--- src/rtl/sr_readback_check.sv ---
// sr_readback_check
//   Captures the serial readback of the configuration shift register while a new
//   word is shifted in. Returned bits are reassembled LSB-first and compared on the
//   fly against a reference word latched at start.
//
// Ports:
//   clk      in   system clock, rising edge
//   rst      in   asynchronous active-high reset
//   start    in   single-cycle capture request (ignored while busy)
//   dout_sr  in   serial bit returned from the chain
//   ref_word in   expected word; bit i compared with the i-th returned bit
//   busy     out  capture in progress
//   done     out  one-cycle completion pulse
//   match    out  last completed capture had zero mismatches
//   err_cnt  out  saturating mismatch count of current/last capture
//   dout     out  captured word; bit i is the i-th returned bit
module sr_readback_check #(
  parameter int unsigned DATA_WIDTH = 170,
  parameter int unsigned CNT_WIDTH  = 8,
  parameter int unsigned SKIP       = 2
) (
  input  logic                  clk,
  input  logic                  rst,
  input  logic                  start,
  input  logic                  dout_sr,
  input  logic [DATA_WIDTH-1:0] ref_word,
  output logic                  busy,
  output logic                  done,
  output logic                  match,
  output logic [CNT_WIDTH-1:0]  err_cnt,
  output logic [DATA_WIDTH-1:0] dout
);

  typedef enum logic [1:0] {StIdle, StSkip, StCapture} state_e;

  // SKIP == 0 never enters StSkip, so the value used for that case is irrelevant.
  localparam logic [CNT_WIDTH-1:0] SkipLast = (SKIP == 0) ? '0 : CNT_WIDTH'(SKIP - 1);
  localparam logic [CNT_WIDTH-1:0] DataLast = CNT_WIDTH'(DATA_WIDTH - 1);
  localparam logic [CNT_WIDTH-1:0] ErrMax   = '1;

  state_e                r_state, w_state;
  logic [CNT_WIDTH-1:0]  r_cnt, w_cnt;
  logic [DATA_WIDTH-1:0] r_ref, w_ref;
  logic [DATA_WIDTH-1:0] r_dout, w_dout;
  logic [CNT_WIDTH-1:0]  r_err, w_err;
  logic                  r_match, w_match;
  logic                  r_busy, w_busy;
  logic                  r_done, w_done;

  logic [DATA_WIDTH-1:0] w_bit_mask;
  logic                  w_ref_bit;
  logic [CNT_WIDTH-1:0]  w_err_upd;

  always_comb begin
    w_bit_mask = {{(DATA_WIDTH-1){1'b0}}, 1'b1} << r_cnt;
    w_ref_bit  = |(r_ref & w_bit_mask);
    // Mismatch count including the bit currently on dout_sr, saturating.
    if ((dout_sr != w_ref_bit) && (r_err != ErrMax)) begin
      w_err_upd = r_err + 1'b1;
    end else begin
      w_err_upd = r_err;
    end
  end

  always_comb begin
    w_state = r_state;
    w_cnt   = r_cnt;
    w_ref   = r_ref;
    w_dout  = r_dout;
    w_err   = r_err;
    w_match = r_match;
    w_busy  = r_busy;
    w_done  = 1'b0;
    unique case (r_state)
      StIdle: begin
        if (start) begin
          w_ref   = ref_word;
          w_dout  = '0;
          w_err   = '0;
          w_match = 1'b0;
          w_cnt   = '0;
          w_busy  = 1'b1;
          w_state = (SKIP == 0) ? StCapture : StSkip;
        end
      end
      StSkip: begin
        if (r_cnt == SkipLast) begin
          w_cnt   = '0;
          w_state = StCapture;
        end else begin
          w_cnt = r_cnt + 1'b1;
        end
      end
      StCapture: begin
        // dout was cleared at start, so OR-ing in the set bits is enough.
        if (dout_sr) begin
          w_dout = r_dout | w_bit_mask;
        end
        w_err = w_err_upd;
        if (r_cnt == DataLast) begin
          w_done  = 1'b1;
          w_busy  = 1'b0;
          w_match = (w_err_upd == '0);
          w_cnt   = '0;
          w_state = StIdle;
        end else begin
          w_cnt = r_cnt + 1'b1;
        end
      end
      default: begin
        w_state = StIdle;
        w_busy  = 1'b0;
      end
    endcase
  end

  always_ff @(posedge clk or posedge rst) begin
    if (rst) begin
      r_state <= StIdle;
      r_cnt   <= '0;
      r_ref   <= '0;
      r_dout  <= '0;
      r_err   <= '0;
      r_match <= 1'b0;
      r_busy  <= 1'b0;
      r_done  <= 1'b0;
    end else begin
      r_state <= w_state;
      r_cnt   <= w_cnt;
      r_ref   <= w_ref;
      r_dout  <= w_dout;
      r_err   <= w_err;
      r_match <= w_match;
      r_busy  <= w_busy;
      r_done  <= w_done;
    end
  end

  assign busy    = r_busy;
  assign done    = r_done;
  assign match   = r_match;
  assign err_cnt = r_err;
  assign dout    = r_dout;

endmodule

--- config.mk ---
export PLATFORM = ihp-sg13g2
export DESIGN_NAME = sr_readback_check
export DESIGN_NICKNAME = d
export VERILOG_FILES = /design/src/rtl/sr_readback_check.sv
export SDC_FILE = /design/constraint.sdc
export NUM_CORES = 1
export LEC_CHECK = 0
export ABC_AREA = 0
export BUFFER_PORTS_ARGS = -buffer_cell sg13g2_buf_2
export CAP_MARGIN = 20
export CORE_UTILIZATION = 55
export DETAILED_ROUTE_END_ITERATION = 10
export GPL_TIMING_DRIVEN = 1
export PLACE_DENSITY_LB_ADDON = 0.25
export REMOVE_ABC_BUFFERS = 1
export SLEW_MARGIN = 20
export SYNTH_ARGS = -nofsm -noshare
export SYNTH_HDL_FRONTEND = slang
export SYNTH_SLANG_ARGS = --single-unit
--- constraint.sdc ---
create_clock -name clk -period 10.6 [get_ports clk]
set_clock_uncertainty 0.15 [all_clocks]
set_input_delay 1.59 -clock clk [delete_from_list [all_inputs] [get_ports clk]]
set_output_delay 1.59 -clock clk [all_outputs]
set_load 0.05 [all_outputs]
Word-level counts from Yosys, hierarchy flattened
Cells that the tools add are included.

cells by class
  add/subtract/negate cells = 2
  equality and inequality tests = 10
  order comparisons = 0
  multiplexer cells = 21
  divide/modulo/power cells = 0
  shift-type cells = 1
  bitwise gates (word level) = 3
  reduce and logical (&&, ||, !) cells = 13
  $mul = 0

operators by type and width
  kind                   count
  $mux 170               2
  $pmux 170 s2           1
  $and 170x170->170      1
  $or 170x170->170       1
  $reduce_or 170->1      1
  $shl 1x8->170 const A  1
  $mux 8                 4
  $pmux 8 s3             1
  $add 8x1->8 const B    2
  $pmux 8 s2             1
  $reduce_and 3->1       4
  $eq 8x1->1 const B     1
  $eq 8x8->1 const B     1
  $logic_not 8->1        1
  $ne 2x2->1 const B     4
  $ne 8x8->1 const B     1
  $mux 1                 6
  $mux 2                 3
  $pmux 2 s3             1
  $reduce_and 2->1       3
  $pmux 1 s3             1
  $reduce_bool 3->1      1
  $eq 2x1->1 const B     1
  $eq 2x2->1 const B     1
  6 further kinds        6

word-level totals
  logic and storage cells = 58
  register bits after elaboration = 361
  memories = 0
  output and inout port bits = 181
  bits in read-only memories = 0
  input bits = 174
  bits in latches = 0
  memory bits (writable) = 0

Depth between registers and ports, before layout
Gate-level depths: netlist (run 1).

  depth after elaboration = 9
  mapped depth = 14
  gate-level depth less buffers = 10

Least setup slack after synthesis (run 1)
OpenSTA, ideal clock, no wires.

  path kind = input to register
  from = in start
  to = reg r_ref[10]
  data arrival time = 2,479 ps
  data required time = 10,328 ps
  library setup time = 122 ps
  path buffers = 4
  slack = 7,849 ps
  stages = 6
  cells stage by stage = buf_1 nand2_1 buf_1 buf_1 buf_1 mux2_1

on the way
  cells in the longest elaborated chain, start to end = 1

ends and longest elaborated chain
  element                     RTL line  RTL
  start: declaration          24        input logic start,
  $reduce_and 2->1 (no line)  -
  end signal: assignment      130       r_ref <= w_ref;
  end: declaration            43        logic [DATA_WIDTH-1:0] r_ref, w_ref;

Every way passes these cells.
A chain may end at the register's enable or synchronous reset.

==> load_flow_metrics.sql, run 1 <==
INSERT INTO impl_metrics (metric_group, metric, value, unit) VALUES
('pwr', 'p_per_area', '88.8', 'mW/mm^2'),
('finish', 'seqCellArea', '0.0177', 'sq mm'),
('setup_path', 'ff2ff_path_depth', '11', ''),
('global_route', 'grt_antenna_before_repair', '0', ''),
('sta', 'f_max', '0.298', 'GHz'),
('global_route', 'total_gr_overflow', '0', ''),
('sta', 'hold_violations', '0', ''),
('sta', 'pins_over_their_fanout_limit', '0', ''),
('pwr', 'power.combinational.fraction', '0.042', ''),
('finish', 'finalNetCount', '2089', ''),
('synthesis', 'synth.avg_cell_area', '20.5', 'sq um'),
('global_route', 'via_count_of_the_first_global_routing_pass', '13241', ''),
('die', 'num_rows', '61', ''),
('finish', 'fillers', '2451', ''),
('synthesis', 'synth_area_leaders', 'sg13g2_dfrbpq_1 60%, sg13g2_mux2_1 11%, sg13g2_a21oi_1 6.0%', ''),
('finish', 'multi_input_comb_area', '0.0105', 'sq mm'),
('sta', 'setup_tns', '0', 'ns'),
('synthesis', 'synth.most_common_cell', 'sg13g2_dfrbpq_1', ''),
('route', 'detailroute.via_count', '12907', ''),
('clock_network', 'clock_latency_of_the_later_clocked_register_in_the_worst_skew_pair', '0.33', 'ns'),
('setup_path', 'critPathRequiredTime', '10.59', 'ns'),
('route', 'wire_per_inst', '38.4', 'um'),
('pwr', 'seqPwrFrac', '0.599', ''),
('finish', 'flow.area_growth_from_synthesis', '18.7', '%'),
('route', 'drtIter0Drc', '804', ''),
('synthesis', 'synthTopCellsByCount', '361 x sg13g2_dfrbpq_1, 198 x sg13g2_nor2_1, 197 x sg13g2_a21oi_1', ''),
('run_status', 'status', 'finished clean', ''),
('sta', 'setup_violations', '0', ''),
('flow_run', 'maximum_capacitance_violations', '0', ''),
('clock_network', 'cts-root-to-sink-buffers', '3', ''),
('finish', 'drive_gt1_frac', '0.240', ''),
('sta', 'timing.final.crit_share', '0.317', ''),
('sta', 'tightestPinTransition', '0.522', 'ns'),
('pwr', 'ir_worst_vdd', '0.00201', 'V'),
('clock_network', 'tritoncts_num_sinks', '361', ''),
('clock_network', 'clkSlewWorstSetupHoldPaths', '0.03', 'ns'),
('die', 'n_tap_cell', '0', ''),
('global_route', 'pin_count_of_the_biggest_net_entering_global_routing', '9', ''),
('die', 'core_region_area', '0.0535', 'sq mm'),
('die', 'dieHeight', '267', 'um'),
('sta', 'finalMaxSlewViolations', '0', ''),
('setup_path', 'path_cells', 'buf_2, inv_1, buf_1, buf_1, buf_1, buf_1, buf_1, buf_1, buf_1', ''),
('clock_network', 'post-cts-setup-buffer-count', '0', ''),
('route', 'metal3RoutedLength', '33900', 'um'),
('finish', 'instances_no_fill', '1917', ''),
('place', 'placed_cells_incl_taps', '1858', ''),
('setup_path', 'end_kind', 'async pin', ''),
('sta', 'slew-limit-headroom', '0.792', ''),
('synthesis', 'dominantRegCellSynth', 'sg13g2_dfrbpq_1', ''),
('clock_network', 'tritoncts.num_buffers', '55', ''),
('die', 'start_util', '0.555', ''),
('setup_path', 'crit_path_max_incr_delay', '0.26', 'ns'),
('route', 'metal2_length', '37000', 'um'),
('hold_path', 'worstHoldPathType', 'flip-flop to flip-flop', ''),
('setup_path', 'startpoint_type', 'input port', ''),
('clock_network', 'cts_hold_repair.buffers', '0', ''),
('global_route', 'grt_util_all_layers', '0.131', ''),
('place', 'dp_hpwl', '58700', 'um'),
('synthesis', 'yosys.area.top_type_share', '0.596', ''),
('route', 'drc_errors', '0', ''),
('pwr', 'power_report.internal_total', '0.00263', 'W'),
('route', 'drt_first_pass_iters', '4', ''),
('synthesis', 'ys_types', '35', ''),
('clock_network', 'cts_tree', 'built', ''),
('hold_path', 'min_delay_path_depth', '2', ''),
('pwr', 'p_switching', '0.000492', 'W'),
('synthesis', 'synthCells', '1449', ''),
('setup_path', 'cpMostUsedCell', 'sg13g2_buf_1', ''),
('die', 'floorplan.die.width', '267', 'um'),
('synthesis', 'synth-warning-count', '1', ''),
('route', 'postRouteAntennaNets', '0', '');
placed cells by master, fill, tap and decap left out, types with 2 or more instances in the layout:
| cell type | n |
|---|---|
| sg13g2_buf_2 | 354 |
| sg13g2_nor3_2 | 33 |
| sg13g2_a22oi_1 | 43 |
| sg13g2_a21o_1 | 13 |
| sg13g2_dfrbpq_1 | 361 |
| sg13g2_and3_1 | 4 |
| sg13g2_nor3_1 | 23 |
| sg13g2_nand2b_1 | 10 |
| sg13g2_nand2_1 | 51 |
| sg13g2_o21ai_1 | 20 |
| sg13g2_a221oi_1 | 20 |
| sg13g2_and2_1 | 28 |
| sg13g2_nand4_1 | 27 |
| sg13g2_or2_1 | 4 |
| sg13g2_nand3b_1 | 6 |
| sg13g2_buf_16 | 49 |
| sg13g2_nand3_1 | 33 |
| sg13g2_nor2b_1 | 20 |
| sg13g2_nor2_1 | 198 |
| sg13g2_buf_1 | 180 |
| sg13g2_nand2b_2 | 4 |
| sg13g2_mux2_1 | 178 |
| sg13g2_nor2_2 | 7 |
| sg13g2_buf_8 | 9 |
| sg13g2_a21oi_1 | 197 |
| sg13g2_nand2_2 | 2 |
| sg13g2_inv_1 | 13 |
| sg13g2_and4_1 | 15 |
| sg13g2_nor4_1 | 10 |
flip-flops by register name, indices dropped and copies added (netlist names):
register	count
dout	170
r_ref	170
err_cnt	8
r_cnt	8
r_state	2
busy	1
done	1
match	1
cell type report:
| type | count | share of cell area |
|---|---|---|
| clock inverter | 1 | 0.000155 |
| multi-input combinational | 951 | 0.298 |
| inverter | 12 | 0.00185 |
| clock buffer | 58 | 0.0691 |
| sequential | 361 | 0.502 |
| timing repair buffer | 534 | 0.128 |
logic make-up after synthesis:
logic type,count (synthesis),share of synthesized area
flip-flops,361,0.596
multiplexers,178,0.109
AO/OA/AOI/OAI,294,0.0979
buffers and inverters,137,0.0501
AND/OR/NAND/NOR,478,0.147
XOR/XNOR,1,0.000489
path summary, 6_finish.rpt:
check	start	end	slack, ns
worst min-delay path	dout[93]	dout[93]	0.13
min in group asynchronous	rst	dout[72]	1.42
worst min register to register	dout[93]	dout[93]	0.13
max in group clk	start	r_ref[130]	7.31
worst max register to register	r_cnt[6]	dout[79]	7.61
worst max-delay path	rst	r_ref[86]	7.24
worst max-delay path: cells and delay by family:
family	cells	cell delay [ns]
buffers and inverters	9	1.76
metrics by stage:
stage	area (sq um)	power, W	hold slack, ns	util
2_1_floorplan	28300	0.00199	0.129	-
3_3_place_gp	32800	0.00201	0.121	0.613
3_5_place_dp	32800	0.00202	0.123	0.613
4_1_cts	35200	0.00312	0.132	0.659
5_1_grt	35200	0.00318	0.138	0.659
6_report	35200	0.00313	0.126	0.659
routing by layer:
layer	vias up	track usage	share of wire
Metal4	4	0.00234	0.036
Metal5	-	0	0.00054
Metal3	367	0.214	0.46
Metal1	6327	-	-
Metal2	6209	0.317	0.50
power groups by stage:
stage	Combinational, W	Clock (W)	Sequential, W
after floorplan	0.0000351	0	0.00195
after global placement	0.000128	0	0.00189
after detailed placement	0.000130	0	0.00189
after CTS	0.000131	0.00112	0.00187
after global routing	0.000139	0.00117	0.00187
final	0.000130	0.00112	0.00187
(Power assumes the default switching activity.)
==> run 2: changes to the inputs <==
CORE_UTILIZATION = 50   (was 55)
clock period = 2.83 ns   (was 10.6 ns; I/O delays follow)
==> run 2 against run 1 <==
  * Die area up 8.7%
  * Flip-flop and latch count is the same
  * Largest power group unchanged
  * Clock-buffer cell count stayed put
  * Largest cell class unchanged
  * Sequential share of layout area fell by 0.50 points
  * Critical path type is now flip-flop to flip-flop
==> load_flow_metrics.sql, run 2 (synthesized netlist as in run 1, its figures left out) <==
INSERT INTO impl_metrics (metric_group, metric, value, unit) VALUES
('route', 'metal3RoutedLength', '35600', 'um'),
('setup_path', 'critPathSlowestCell', 'sg13g2_dfrbpq_1', ''),
('place', 'dp_hpwl', '61900', 'um'),
('die', 'num_rows', '64', ''),
('pwr', 'p_per_area', '330', 'mW/mm^2'),
('flow_run', 'maximum_capacitance_violations', '0', ''),
('clock_network', 'htree_levels', '3', ''),
('setup_path', 'path_cells', 'buf_1, buf_1, buf_1, nor2_2, and4_1, nor4_1, a21oi_1, nor4_1, and4_1, nand3_1, xor2_1, buf_2, buf_1, a21o_1, nand3_1', ''),
('hold_path', 'min_delay_path_depth', '3', ''),
('route', 'drc_errors', '0', ''),
('sta', 'unrepaired_setup_endpoints_after_global_routing', 'no', ''),
('finish', 'drive_gt1_frac', '0.246', ''),
('place', 'gp_congestion', '0.583', ''),
('finish', 'multi_input_comb_area', '0.0105', 'sq mm'),
('setup_path', 'startpoint_type', 'flip-flop', ''),
('clock_network', 'clkSlewWorstSetupHoldPaths', '0.03', 'ns'),
('setup_path', 'critPathArrivalTime', '2.69', 'ns'),
('finish', 'finalInstanceArea', '0.0356', 'sq mm'),
('finish', 'mostFrequentLayoutCell', 'sg13g2_buf_2', ''),
('route', 'metal2_length', '38200', 'um'),
('clock_network', 'cts-root-to-sink-buffers', '3', ''),
('setup_path', 'ff2ff_path_depth', '15', ''),
('pwr', 'p_leak', '1700', 'nW'),
('die', 'dieHeight', '279', 'um'),
('route', 'wirelength', '76400', 'um'),
('setup_path', 'critPathBufInv', '5', ''),
('pwr', 'ir_worst_vdd', '0.00466', 'V'),
('sta', 'slew-limit-headroom', '0.702', ''),
('clock_network', 'cts_hold_repair.buffers', '0', ''),
('setup_path', 'critical-path-top-delay-family', 'simple AND/OR/NAND/NOR gates', ''),
('place', 'post_dp_cell_area', '0.0331', 'sq mm'),
('global_route', 'via_count_of_the_first_global_routing_pass', '13800', ''),
('global_route', 'total_gr_overflow', '0', ''),
('clock_network', 'root_buffer', 'sg13g2_buf_8', ''),
('clock_network', 'tritoncts.num_buffers', '55', ''),
('setup_path', 'cpMostUsedCell', 'sg13g2_buf_1', ''),
('sta', 'finalMaxSlewViolations', '0', ''),
('sta', 'f_max', '0.378', 'GHz'),
('route', 'detailroute.via_count', '13218', ''),
('clock_network', 'tritoncts_num_sinks', '361', ''),
('sta', 'pins_over_their_fanout_limit', '0', ''),
('run_status', 'status', 'finished clean', ''),
('global_route', 'pin_count_of_the_biggest_net_entering_global_routing', '9', ''),
('finish', 'final_cell_mix', '370 x sg13g2_buf_2, 361 x sg13g2_dfrbpq_1, 198 x sg13g2_nor2_1', ''),
('setup_path', 'crit_path_max_fanout', '7', ''),
('global_route', 'grt_util_all_layers', '0.125', ''),
('setup_path', 'critPathRequiredTime', '2.88', 'ns'),
('route', 'postRouteAntennaNets', '0', ''),
('setup_path', 'path_depth', '15', ''),
('sta', 'setup_tns', '0', 'ns'),
('sta', 'hold_violations', '0', ''),
('die', 'num_io_pins', '355', ''),
('finish', 'fillers', '2933', ''),
('setup_path', 'timing_worst_setup_path_type', 'flip-flop to flip-flop', ''),
('setup_path', 'crit_path_max_incr_delay', '0.24', 'ns'),
('route', 'drt_first_pass_iters', '6', ''),
('clock_network', 'post_cts_resize_count', '0', ''),
('finish', 'n_diodes', '0', ''),
('route', 'viasPerCell', '6.76', ''),
('finish', 'flow.area_growth_from_synthesis', '19.8', '%'),
('route', 'metal4RoutedLength', '2610', 'um'),
('die', 'n_tap_cell', '0', ''),
('route', 'drtIter0Drc', '782', ''),
('clock_network', 'clock_latency_of_the_later_clocked_register_in_the_worst_skew_pair', '0.32', 'ns'),
('pwr', 'totalPowerFinal', '0.0117', 'W'),
('die', 'floorplan.die.width', '279', 'um'),
('clock_network', 'post-cts-setup-buffer-count', '0', ''),
('finish', 'finalNetCount', '2126', ''),
('global_route', 'global_route_wire_length_before_repair', '110000', 'um'),
('route', 'wire_per_inst', '39.1', 'um'),
('place', 'place.port_buffers', '354', ''),
('sta', 'setup_violations', '0', ''),
('sta', 'timing.final.crit_share', '0.934', ''),
('global_route', 'grt_antenna_before_repair', '0', ''),
('finish', 'seqCellArea', '0.0177', 'sq mm'),
('setup_path', 'end_kind', 'flip-flop', ''),
('sta', 'tightestPinTransition', '0.747', 'ns'),
('die', 'start_util', '0.504', ''),
('clock_network', 'cts_tree', 'built', ''),
('sta', 'layout_min_cycle_time', '2.64', 'ns'),
('die', 'die_area', '0.0776', 'sq mm'),
('die', 'core_region_area', '0.0589', 'sq mm'),
('hold_path', 'worstHoldPathType', 'input port to flip-flop', '');
[run 2: cell types whose count changed in the layout (fill, tap and decap cells not counted)]
cell / previous run / this run
sg13g2_buf_1: 180 / 196
sg13g2_buf_2: 354 / 370
sg13g2_buf_4: 0 / 3
sg13g2_buf_8: 9 / 11
[run 2: path summary, 6_finish.rpt]
kind	from	end	slack (ns)
hold reg to reg	dout[10]	dout[10]	0.13
min in group asynchronous	rst	dout[28]	0.49
setup reg to reg	r_cnt[5]	err_cnt[5]	0.19
max in group asynchronous	rst	r_ref[69]	1.36
hold / removal	ref_word[16]	r_ref[16]	0.13
setup / recovery	r_cnt[5]	err_cnt[5]	0.19
[run 2: stage by stage]
| stage | util | instances | setup slack (ns) | hold WS, ns |
|---|---|---|---|---|
| 6_report | 0.604 | 1954 | 0.186 | 0.128 |
| 5_1_grt | 0.604 | 1954 | 0.0271 | 0.102 |
| 4_1_cts | 0.604 | 1951 | 0.187 | 0.101 |
| 3_5_place_dp | 0.562 | 1892 | 0.186 | 0.122 |
| 3_3_place_gp | 0.562 | 1892 | 0.201 | 0.122 |
| 2_1_floorplan | - | 1324 | -4.03 | 0.129 |
[run 2: power breakdown]
group	total, W	switching, W	internal, W
clock	0.00422	0.00148	0.00274
combinational	0.000490	0.000320	0.000170
sequential	0.00701	0.0000521	0.00696
total	0.0117	0.00186	0.00987
[run 2: layout make-up]
class / count / share of cell area
clock buffers: 58 / 0.0685
clock inverters: 1 / 0.000153
flip-flops and latches: 361 / 0.497
multi-input cells: 951 / 0.295
inverters: 12 / 0.00184
repair buffers: 571 / 0.137
[run 2: worst reg2reg max path, stage by stage (launching register included)]
cell	delay [ns]
sg13g2_dfrbpq_1	0.24
sg13g2_buf_1	0.17
sg13g2_buf_1	0.19
sg13g2_buf_1	0.13
sg13g2_nor2_2	0.08
sg13g2_and4_1	0.12
sg13g2_nor4_1	0.15
sg13g2_a21oi_1	0.16
sg13g2_nor4_1	0.13
sg13g2_and4_1	0.20
sg13g2_nand3_1	0.19
sg13g2_xor2_1	0.18
sg13g2_buf_2	0.13
sg13g2_buf_1	0.12
sg13g2_a21o_1	0.13
sg13g2_nand3_1	0.07
[run 2: layer usage]
metal	GRT usage	share of wire	vias to the layer above
Metal2	0.300	0.50	6381
Metal4	0.00144	0.034	4
Metal1	-	-	6428
Metal5	0	0.00043	-
Metal3	0.209	0.47	405
==> run 3: changes to the inputs <==
BUFFER_PORTS_ARGS = -buffer_cell sg13g2_buf_4   (was -buffer_cell sg13g2_buf_2)
==> run 3 against run 2 <==
  * Utilization increased by 3.2 points
  * Flip-flop and latch count unchanged
  * Setup slack improved by 0.014 ns
  * Final area grew 5.4%
  * Sequential power about the same
  * First-iteration DRC count increased by 34%
  * Maximum frequency rose by 0.52%
  * Worst hold slack worse by 0.011 ns
  * Cell count stayed put
  * Wire length fell by 0.32%
  * Die area is the same
  * Largest cell class unchanged
  * Highest routed layer unchanged
==> load_flow_metrics.sql, run 3 (synthesized netlist as in run 1, its figures left out) <==
INSERT INTO impl_metrics (metric_group, metric, value, unit) VALUES
('run_status', 'status', 'finished clean', ''),
('finish', 'finalNetCount', '2126', ''),
('setup_path', 'path_cells', 'buf_1, buf_1, mux2_1, nand4_1, and2_1, nand4_1, a22oi_1, and4_1, nand3_1, xor2_1, buf_2, buf_1, nand3_1, nand3_1', ''),
('clock_network', 'clkSlewWorstSetupHoldPaths', '0.03', 'ns'),
('pwr', 'totalPowerFinal', '0.0118', 'W'),
('sta', 'unrepaired_setup_endpoints_after_global_routing', 'no', ''),
('route', 'postRouteAntennaNets', '0', ''),
('global_route', 'metal2_usage', '0.296', ''),
('setup_path', 'crit_path_max_fanout', '8', ''),
('hold_path', 'worstHoldPathType', 'input port to flip-flop', ''),
('flow_run', 'maximum_capacitance_violations', '0', ''),
('route', 'wire_per_inst', '39.0', 'um'),
('global_route', 'via_count_of_the_first_global_routing_pass', '13711', ''),
('clock_network', 'htree_levels', '3', ''),
('sta', 'setup_ws', '0.200', 'ns'),
('global_route', 'grt.metal3_usage', '0.211', ''),
('global_route', 'total_gr_overflow', '0', ''),
('global_route', 'global_route_wire_length_before_repair', '111000', 'um'),
('place', 'pre_cts_slack', '0.152', 'ns'),
('clock_network', 'clock_latency_of_the_later_clocked_register_in_the_worst_skew_pair', '0.33', 'ns'),
('die', 'num_io_pins', '355', ''),
('finish', 'drive_gt1_frac', '0.247', ''),
('setup_path', 'critical-path-top-delay-family', 'simple AND/OR/NAND/NOR gates', ''),
('sta', 'tightestPinTransition', '0.462', 'ns'),
('setup_path', 'end_kind', 'flip-flop', ''),
('clock_network', 'tritoncts.num_buffers', '55', ''),
('clock_network', 'root_buffer', 'sg13g2_buf_8', ''),
('sta', 'f_max', '0.380', 'GHz'),
('finish', 'flow.area_growth_from_synthesis', '26.3', '%'),
('die', 'core_region_area', '0.0589', 'sq mm'),
('setup_path', 'critPathBufInv', '4', ''),
('setup_path', 'timing_worst_setup_path_type', 'flip-flop to flip-flop', ''),
('sta', 'layout_min_cycle_time', '2.63', 'ns'),
('finish', 'final_cell_mix', '361 x sg13g2_dfrbpq_1, 356 x sg13g2_buf_4, 198 x sg13g2_nor2_1', ''),
('hold_path', 'min_delay_path_depth', '3', ''),
('clock_network', 'tritoncts_num_sinks', '361', ''),
('setup_path', 'startpoint_type', 'flip-flop', ''),
('global_route', 'pin_count_of_the_biggest_net_entering_global_routing', '9', ''),
('pwr', 'p_leak', '1640', 'nW'),
('finish', 'fillers', '2804', ''),
('setup_path', 'critPathArrivalTime', '2.68', 'ns'),
('route', 'drc_errors', '0', ''),
('clock_network', 'cts-root-to-sink-buffers', '3', ''),
('setup_path', 'critPathRequiredTime', '2.88', 'ns'),
('route', 'wirelength', '76200', 'um'),
('sta', 'pins_over_their_fanout_limit', '0', ''),
('place', 'dp_hpwl', '62000', 'um'),
('sta', 'hold_violations', '0', ''),
('die', 'die_area', '0.0776', 'sq mm'),
('setup_path', 'crit_path_max_incr_delay', '0.23', 'ns'),
('route', 'viasPerCell', '6.69', ''),
('route', 'drtIter0Drc', '1048', ''),
('clock_network', 'cts_tree', 'built', ''),
('setup_path', 'setup_slack_of_the_most_critical_reg_to_reg_path', '0.20', 'ns'),
('setup_path', 'path_depth', '14', ''),
('setup_path', 'worstSetupStartpoint', 'r_cnt[0]', ''),
('sta', 'slew-limit-headroom', '0.816', ''),
('pwr', 'p_per_area', '315', 'mW/mm^2'),
('die', 'num_rows', '64', ''),
('finish', 'n_diodes', '0', ''),
('setup_path', 'reg2reg_from', 'r_cnt[0]', ''),
('global_route', 'grt_most_used_layer', 'Metal2', ''),
('die', 'dieHeight', '279', 'um'),
('place', 'gp_congestion', '0.584', ''),
('setup_path', 'ff2ff_path_depth', '14', ''),
('sta', 'whs', '0.117', 'ns'),
('sta', 'setup_violations', '0', ''),
('setup_path', 'worstReg2RegEnd', 'err_cnt[3]', ''),
('route', 'detailroute.via_count', '13081', ''),
('setup_path', 'crit_end', 'err_cnt[3]', ''),
('die', 'start_util', '0.504', ''),
('pwr', 'ir_worst_vdd', '0.0103', 'V'),
('finish', 'mostFrequentLayoutCell', 'sg13g2_dfrbpq_1', ''),
('global_route', 'global_route.usage.metal4', '0.00588', ''),
('global_route', 'grt_util_all_layers', '0.126', ''),
('sta', 'timing.final.crit_share', '0.929', ''),
('sta', 'finalMaxSlewViolations', '0', ''),
('global_route', 'grt_antenna_before_repair', '0', ''),
('clock_network', 'cts_hold_repair.buffers', '0', ''),
('die', 'n_tap_cell', '0', ''),
('route', 'drt_first_pass_iters', '5', ''),
('setup_path', 'critPathSlowestCell', 'sg13g2_dfrbpq_1', ''),
('place', 'place.port_buffers', '354', ''),
('die', 'floorplan.die.width', '279', 'um');
run 3: cell count changes in the layout (fill, tap and decap cells not counted):
cell / delta
sg13g2_buf_1: -1
sg13g2_buf_2: -351
sg13g2_buf_4: +353
sg13g2_buf_8: -1
run 3: how the worst min path moves through the flow:
stage | from | endpoint
finish | ref_word[16] | r_ref[16]
detailed placement | dout[97] | dout[97]
global placement | dout[82] | dout[82]
floorplan | r_ref[121] | r_ref[121]
global route | ref_word[16] | r_ref[16]
CTS | ref_word[16] | r_ref[16]
run 3: where the power goes:
group          internal [W]  switching [W]
combinational      0.000252       0.000320
sequential          0.00696      0.0000580
clock               0.00274        0.00146
total               0.00995        0.00184
run 3: metal layers:
layer	wire, um	vias to the layer above
Metal1	-	6423
Metal2	37800	6258
Metal3	35600	391
Metal4	2730	9
Metal5	50	-
run 3: worst register-to-register path: cells and delay by family, from the launching register on:
kind            cells  stage delay (ns)
flops               1             0.23
xor+xnor            1             0.20
buf+inv             4             0.62
compound gates      1             0.13
simple gates        7             0.97
mux                 1             0.21
run 3: cell type report:
class | instances | area (sq um) | share of cell area
multi-input combinational | 951 | 10500 | 0.280
sequential | 361 | 17700 | 0.472
inverter | 12 | 65.3 | 0.00174
clock buffer | 58 | 2430 | 0.0650
timing repair buffer | 571 | 6780 | 0.181
clock inverter | 1 | 5.44 | 0.000145
run 3: through the flow:
step	TNS, ns	utilization	std cells	instance area, sq um
after global routing	0	0.637	1954	37500
after CTS	0	0.636	1950	37400
after global placement	0	0.595	1891	35000
after detailed placement	0	0.595	1891	35000
after floorplan	-1677.84	-	1324	28300
final	0	0.637	1954	37500
run 3: repair_timing:
action	4_1_cts	5_1_grt
hold endpoints to repair	0	0
endpoints found under the setup margin	0	5
gates resized for setup	0	2
setup buffers	0	4
